===== src/rtl/btn_debounce.sv =====
// Push-button conditioner: 2-flop synchronizer, debounce FSM, level plus press/release/long/repeat pulses.
// Optional auto-repeat pulses are enabled by defining BTN_AUTOREPEAT_EN.
module btn_debounce #(
  parameter int unsigned DEBOUNCE_CYCLES = 1000000,
  parameter int unsigned LONG_CYCLES     = 100000000,
  parameter int unsigned REPEAT_CYCLES   = 20000000,
  parameter bit          ACTIVE_LEVEL    = 1'b1
) (
  input  logic clk,
  input  logic rst,
  input  logic btn_in,
  output logic btn_level,
  output logic btn_press,
  output logic btn_release,
  output logic btn_long,
  output logic btn_repeat
);

  localparam logic [31:0] DB_LAST   = 32'(DEBOUNCE_CYCLES - 1);
  localparam logic [31:0] LONG_LAST = 32'(LONG_CYCLES - 1);
`ifdef BTN_AUTOREPEAT_EN
  localparam logic [31:0] RP_LAST   = 32'(REPEAT_CYCLES - 1);
`endif

  typedef enum logic [2:0] {
    IDLE,
    PRESS_DB,
    HELD,
    LONG_HELD,
    RELEASE_DB
  } state_t;

  state_t      state, state_next;
  logic        sync1, sync2;
  logic        raw, raw_s;
  logic [31:0] cnt, cnt_next;
  logic        was_long, was_long_next;
  logic        level_next, press_next, release_next, long_next, repeat_next;

  assign raw   = (btn_in == ACTIVE_LEVEL);
  assign raw_s = sync2;

  // State register together with every registered output and datapath flop.
  always_ff @(posedge clk or posedge rst) begin
    if (rst) begin
      sync1       <= 1'b0;
      sync2       <= 1'b0;
      state       <= IDLE;
      cnt         <= '0;
      was_long    <= 1'b0;
      btn_level   <= 1'b0;
      btn_press   <= 1'b0;
      btn_release <= 1'b0;
      btn_long    <= 1'b0;
      btn_repeat  <= 1'b0;
    end else begin
      sync1       <= raw;
      sync2       <= sync1;
      state       <= state_next;
      cnt         <= cnt_next;
      was_long    <= was_long_next;
      btn_level   <= level_next;
      btn_press   <= press_next;
      btn_release <= release_next;
      btn_long    <= long_next;
      btn_repeat  <= repeat_next;
    end
  end

  // Next-state logic; release wins over a long timeout on the same edge.
  always_comb begin
    state_next = state;
    case (state)
      IDLE: begin
        if (raw_s) state_next = PRESS_DB;
      end
      PRESS_DB: begin
        if (!raw_s)              state_next = IDLE;
        else if (cnt == DB_LAST) state_next = HELD;
      end
      HELD: begin
        if (!raw_s)                state_next = RELEASE_DB;
        else if (cnt == LONG_LAST) state_next = LONG_HELD;
      end
      LONG_HELD: begin
        if (!raw_s) state_next = RELEASE_DB;
      end
      RELEASE_DB: begin
        if (raw_s)               state_next = was_long ? LONG_HELD : HELD;
        else if (cnt == DB_LAST) state_next = IDLE;
      end
      default: state_next = IDLE;
    endcase
  end

  // Counter, long-hold memory and next values of the registered outputs.
  always_comb begin
    cnt_next      = '0;
    was_long_next = was_long;
    press_next    = 1'b0;
    release_next  = 1'b0;
    long_next     = 1'b0;
    repeat_next   = 1'b0;
    level_next    = (state_next == HELD) || (state_next == LONG_HELD) ||
                    (state_next == RELEASE_DB);

    if (state_next != state) begin
      cnt_next = '0;
      if (state == PRESS_DB && state_next == HELD) begin
        press_next    = 1'b1;
        was_long_next = 1'b0;
      end
      if (state == HELD && state_next == LONG_HELD) begin
        long_next     = 1'b1;
        was_long_next = 1'b1;
      end
      if (state == RELEASE_DB && state_next == IDLE) begin
        release_next = 1'b1;
      end
    end else begin
      case (state)
        PRESS_DB, HELD, RELEASE_DB: cnt_next = cnt + 32'd1;
        LONG_HELD: begin
`ifdef BTN_AUTOREPEAT_EN
          if (cnt == RP_LAST) begin
            cnt_next    = '0;
            repeat_next = 1'b1;
          end else begin
            cnt_next = cnt + 32'd1;
          end
`else
          cnt_next = cnt;
`endif
        end
        default: cnt_next = '0;
      endcase
    end
  end

endmodule


===== config.mk =====
export PLATFORM = asap7
export DESIGN_NAME = btn_debounce
export DESIGN_NICKNAME = d
export VERILOG_FILES = /design/src/rtl/btn_debounce.sv
export SDC_FILE = /design/constraint.sdc
export NUM_CORES = 1
export LEC_CHECK = 0
export BUFFER_PORTS_ARGS = -buffer_cell BUFx3_ASAP7_75t_R
export CAP_MARGIN = 10
export CORE_MARGIN = 2
export CORE_UTILIZATION = 45
export CORNER = WC
export CTS_CLUSTER_DIAMETER = 40
export DETAILED_ROUTE_END_ITERATION = 10
export GPL_ROUTABILITY_DRIVEN = 0
export GPL_TIMING_DRIVEN = 0
export PLACE_DENSITY = 0.68
export SYNTH_ARGS = -nofsm -noshare
export SYNTH_HDL_FRONTEND = slang
export SYNTH_SLANG_ARGS = --single-unit

===== constraint.sdc =====
# times in ps, capacitances in fF
create_clock -name clk -period 495 [get_ports clk]
set_input_delay 74.25 -clock clk [delete_from_list [all_inputs] [get_ports clk]]
set_output_delay 74.25 -clock clk [all_outputs]
set_load 1 [all_outputs]

==> run_results.csv, run 1 <==
group,metric,value,unit
placed_design,place_hpwl,663,um
setup_path,worstRegToRegCells,10,
setup_path,crit_required,553,ps
timing,rsz0062_at_grt,"true",
power,p_per_area,2140,nW/um2
yosys,synth-seq-cells,42,
timing,setup_viol,32,
final_layout,finish.utilization,59.4,%
floorplanning,coreArea,90.8,um2
clocking,clkTransAtPathRegs,72,ps
power,leakagePower,693,nW
timing,setup_slack,-67.0,ps
setup_path,setup.worst_path.end_class,"register",
final_layout,area_growth,27.0,%
final_layout,drive_gt1_share,36.9,%
run,cap_viol_max_count,0,
setup_path,cp-start-kind,"register",
yosys,async_reset_ff_share,100,%
route,vias,3587,
floorplanning,die_h,13.7,um
yosys,ys.flop_type,"DFFASRHQNx1",
route,viasPerCell,7.25,
min_path,hp-class,"primary input to async pin",
grt,grt_pass1_wl,1.58,mm
grt,grt_overflow,0,
power,irDropWorstVdd,0.000892,V
yosys,yosysMostFrequentCell,"DFFASRHQNx1",
setup_path,crit_path_max_fanout,7,
floorplanning,fp-row-count,35,
yosys,synth_top_area_share,37.5,%
grt,track_usage,6.27,%
timing,period_share,114,%
timing,tns,-1523,ps
yosys,synth_cells,312,
setup_path,worstPathArrival,620,ps
floorplanning,die_x,13.7,um
yosys,yosysTopAreaCell,"DFFASRHQNx1",
final_layout,nets,427,
grt,grt_pass1_vias,3162,
floorplanning,start_util,46.7,%
yosys,ys_warn_count,1,
clocking,clock_path_buffers,2,
clocking,clock_latency,87,ps
yosys,syn-cell-area,42.4,um2
yosys,synth_common_cells,"42 x DFFASRHQNx1, 37 x INVx1, 22 x AO21x1",
placed_design,portBuffers,6,
route,wl,986,um
outcome,status,"complete, but fails checks",
clocking,numCtsBuffers,5,
route,wl_per_cell,1.99,um
clocking,cts_sinks,42,
floorplanning,die_area,188,um2
route,post-route-drc-count,0,
route,ant_nets,0,
yosys,avgSynthCellArea,0.136,um2
yosys,yosysSeqAreaShare,37.5,%
grt,grt_max_degree,22,
route,drt_first_pass_iters,4,
route,first_iter_violations,98,
outcome,failed_checks,"negative setup slack",
clocking,htree_levels,2,
timing,worst_pin_slew,98.5,ps
yosys,yosys.cell_types.count,38,
timing,relSlewSlack,69.2,%
final_layout,num_antenna_cells,0,
clocking,clock-root-buffer,"BUFx2",
timing,finalMaxSlewViolations,0,
timing,clock.fmax,1.78,GHz
clocking,cts_tree,"done",
timing,fin_crit,562,ps
yosys,netlist_top_cells_area,"DFFASRHQNx1 38%, AO21x1 4.5%, NOR2x1 4.3%, OR3x1 3.9%, INVx1 3.8%",
setup_path,crit_type,"register to register",
timing,fin_skew,11.5,ps
timing,hold_viol,0,
floorplanning,io_pins,8,
-- flip-flops by register name, summed over array words and instances (netlist names) --
name         count
btn_level        1
was_long         1
cnt             32
btn_press        1
btn_long         1
raw_s            1
btn_release      1
sync1            1
state            3
-- timing repair --
| action | in CTS | in global routing |
|---|---|---|
| setup endpoints to repair | 32 | 32 |
| hold endpoints to repair | 3 | 3 |
| gates cloned | 1 | 0 |
| setup buffers | 44 | 12 |
| hold buffers | 2 | 2 |
| pin swaps | 23 | 23 |
| gates resized for setup | 12 | 13 |
-- report_power, final --
group / switching [mW] / internal, mW
sequential: 0.000623 / 0.0446
combinational: 0.0139 / 0.00998
clock: 0.0286 / 0.0169
-- metrics by stage --
step,instances,cell area [um2],total power [mW],worst slack (ps),hold WS (ps)
after global placement,429,47.5,0.0664,-107,67.2
final,495,53.9,0.115,-67.0,27.6
after detailed placement,431,48.1,0.0675,-108,68.6
after global routing,495,53.9,0.119,-75.5,21.1
after floorplan,353,45.0,0.0637,-53.8,55.4
after CTS,483,52.7,0.114,-65.9,1.24
-- cells by family after synthesis --
logic type      count (synthesis)  share of synthesized area (%)
flops                          42                           37.5
other cells                     2                          0.206
xor+xnor                        1                          0.378
buf+inv                        60                           8.90
simple gates                  119                           27.8
compound gates                 88                           25.2
-- worst max-delay path: stages (launching register included) --
cell and delay, ps:
DFFASRHQNx1 115, AND4x1 63, AND3x2 53, AND5x2 63, OAI22x1 22, OR4x1 64, BUFx6f 36, NAND2x2 20
BUFx6f 34, BUFx6f 25, AO221x1 34
-- worst paths after layout --
| check | from | end | slack, ps |
|---|---|---|---|
| setup reg to reg | cnt[30]$_DFFE_PP0P_ | cnt[18]$_DFFE_PP0P_ | -67 |
| hold / removal | rst | cnt[24]$_DFFE_PP0P_ | 28 |
| hold reg to reg | sync1$_DFF_PP0_ | raw_s$_DFF_PP0_ | 56 |
| min in group clk | btn_in | sync1$_DFF_PP0_ | 30 |
| setup / recovery | cnt[30]$_DFFE_PP0P_ | cnt[18]$_DFFE_PP0P_ | -67 |
| max in group asynchronous | rst | cnt[2]$_DFFE_PP0P_ | 382 |
-- metal layers --
layer,routed length [um],vias to the layer above,GRT usage (%)
M7,0,-,0
M6,0,0,0
M5,13,0,0.991
M4,100,23,1.65
M3,509,253,13.4
M2,362,2000,14.1
M1,-,1311,-
-- placed cells by master, fill, tap and decap left out, types with 2 or more instances in the layout --
| cell type | count |
|---|---|
| OR4x1 | 10 |
| OR3x1 | 19 |
| AOI22x1 | 11 |
| DFFASRHQNx1 | 42 |
| AO221x1 | 8 |
| AND3x1 | 8 |
| AOI211x1 | 3 |
| OR2x2 | 10 |
| NOR2x2 | 4 |
| AO32x1 | 4 |
| OA211x2 | 5 |
| TIEHIx1 | 42 |
| BUFx3 | 25 |
| BUFx12f | 4 |
| AO22x2 | 2 |
| NOR2x1 | 17 |
| OAI22x1 | 2 |
| AOI221x1 | 2 |
| AOI21x1 | 6 |
| BUFx6f | 11 |
| BUFx2 | 51 |
| INVx2 | 3 |
| AO21x1 | 22 |
| AND5x1 | 10 |
| OA21x2 | 8 |
| AND5x2 | 5 |
| OAI21x1 | 11 |
| AND4x1 | 8 |
| AND2x2 | 17 |
| INVx1 | 34 |
| NAND2x1 | 6 |
-- area by class of cell --
cell class              instances  area, um2
fillers                       483       36.9
multi-input cells             208       23.4
flip-flops and latches         42       15.9
repair buffers                 69       6.09
plain buffers                  17       2.10
well taps                      70       2.04
tie cells                      43       1.88
inverters                      38       1.74
clock buffers                   6      0.569
clock inverters                 2      0.190
Note: power is estimated with default switching activity, not from simulation.
==> run 2, diff against run 1 <==
RECOVER_POWER = 25   (was not set)
SETUP_SLACK_MARGIN = 10.0   (was not set)
==> run_results.csv, run 2 (synthesized netlist as in run 1, its figures left out) <==
group,metric,value,unit
route,ant_nets,0,
clocking,clock_path_buffers,2,
route,vias,3564,
final_layout,nets,427,
run,cap_viol_max_count,0,
route,first_iter_violations,105,
timing,holdWs,26.9,ps
setup_path,crit_required,554,ps
floorplanning,die_area,188,um2
clocking,cts_sinks,42,
floorplanning,coreArea,90.8,um2
route,wl_per_cell,1.99,um
power,pwr-share-clk,39.9,%
setup_path,setup.worst_path.end_class,"register",
floorplanning,io_pins,8,
grt,grt_overflow,0,
clocking,clkTransAtPathRegs,74,ps
final_layout,drive_gt1_share,36.7,%
clocking,cts_tree,"done",
outcome,status,"complete, but fails checks",
setup_path,cp-start-kind,"register",
grt,grt_max_degree,22,
clocking,htree_levels,2,
floorplanning,die_h,13.7,um
floorplanning,fp-row-count,35,
setup_path,worstPathArrival,622,ps
power,irDropWorstVdd,0.000893,V
timing,rsz0062_at_grt,"true",
grt,track_usage,6.27,%
power,p_int,0.0708,mW
grt,grt_pass1_wl,1.58,mm
timing,setup_slack,-68.5,ps
clocking,clock-root-buffer,"BUFx2",
placed_design,place_area,48.1,um2
grt,grt_pass1_vias,3162,
route,post-route-drc-count,0,
final_layout,num_antenna_cells,0,
floorplanning,die_x,13.7,um
timing,finalMaxSlewViolations,0,
route,drt_first_pass_iters,4,
placed_design,portBuffers,6,
timing,worst_pin_slew,141,ps
clocking,numCtsBuffers,5,
final_layout,final_common_cell,"BUFx2",
final_layout,reg.largest.list,"cnt x32, state x3",
power,netSwitchingFraction,37.6,%
power,leakagePower,683,nW
power,combPwrFrac,20.5,%
min_path,hp-class,"primary input to async pin",
power,seq_power_share,39.6,%
timing,fin_crit,564,ps
outcome,failed_checks,"negative setup slack",
placed_design,place_hpwl,663,um
setup_path,crit_path_max_fanout,7,
final_layout,area_growth,26.1,%
timing,setup_viol,32,
timing,period_share,114,%
timing,clock.fmax,1.77,GHz
power,p_per_area,2140,nW/um2
timing,fin_skew,12.4,ps
final_layout,final_area,53.5,um2
setup_path,crit_type,"register to register",
route,wl,987,um
final_layout,layout_common_cells,"54 x BUFx2, 42 x DFFASRHQNx1, 42 x TIEHIx1, 35 x INVx1, 24 x BUFx3",
clocking,clock_latency,89,ps
floorplanning,start_util,46.7,%
timing,hold_viol,0,
power,switchingPower,0.0431,mW
final_layout,fill_cells,489,
timing,relSlewSlack,56.0,%
final_layout,regMostFlops,"cnt",
final_layout,largest_reg_flops,32,
route,viasPerCell,7.20,
setup_path,worstRegToRegCells,10,
## run 2: path summary, 6_finish.rpt
kind	to	start	slack [ps]
setup / recovery	cnt[18]$_DFFE_PP0P_	cnt[30]$_DFFE_PP0P_	-69
hold / removal	cnt[24]$_DFFE_PP0P_	rst	27
setup reg to reg	cnt[18]$_DFFE_PP0P_	cnt[30]$_DFFE_PP0P_	-69
hold reg to reg	raw_s$_DFF_PP0_	sync1$_DFF_PP0_	57
max in group asynchronous	sync1$_DFF_PP0_	rst	337
min in group clk	sync1$_DFF_PP0_	btn_in	31
## run 2: layout make-up
cell class                 instances  area [um2]  area share [%]
multi-input combinational        208        23.4            43.7
sequential                        42        15.9            29.8
timing repair buffer              69        5.70            10.7
buffer                            17        2.10            3.92
tap                               70        2.04            3.81
tie                               43        1.88            3.51
inverter                          38        1.72            3.22
clock buffer                       6       0.569            1.06
clock inverter                     2       0.190           0.354
## run 2: through the flow
stage	power (mW)	setup WS, ps	cells	TNS (ps)	util (%)
after floorplan	0.0637	-53.8	353	-1025	-
after global placement	0.0664	-107	429	-2464	52.3
after detailed placement	0.0675	-108	431	-2501	52.9
after CTS	0.114	-65.9	483	-1558	58.0
after global routing	0.118	-75.5	495	-1865	58.9
final	0.115	-68.5	495	-1546	58.9
## run 2: repair_timing
item,in CTS,in global routing
pin swaps,23,24
cloned,1,0
hold buffers,2,2
hold endpoints to repair,3,3
endpoints found under the setup margin,32,33
setup buffers,44,12
resized for setup,12,14
## run 2: critical path: stages, from the launching register on
cell and delay, ps:
DFFASRHQNx1 116, AND4x1 63, AND3x2 53, AND5x2 63
OAI22x1 22, OR4x1 65, BUFx6f 37, NAND2x2 20
BUFx6f 34, BUFx6f 25, AO221x1 34
## run 2: power by group through the flow
stage | clock [mW] | sequential (mW) | combinational [mW]
CTS | 0.0458 | 0.0453 | 0.0234
detailed placement | 0 | 0.0473 | 0.0202
floorplan | 0 | 0.0472 | 0.0166
global route | 0.0485 | 0.0454 | 0.0246
global placement | 0 | 0.0473 | 0.0191
finish | 0.0457 | 0.0453 | 0.0235
## run 2: routing by layer
layer / routed length [um] / share of wire (%) / global-route usage [%] / up-vias
M7: 0 / 0 / 0 / -
M6: 0 / 0 / 0 / 0
M5: 12 / 1.2 / 0.991 / 0
M4: 94 / 9.5 / 1.65 / 22
M3: 513 / 52 / 13.4 / 230
M2: 366 / 37 / 14.1 / 2001
M1: - / - / - / 1311
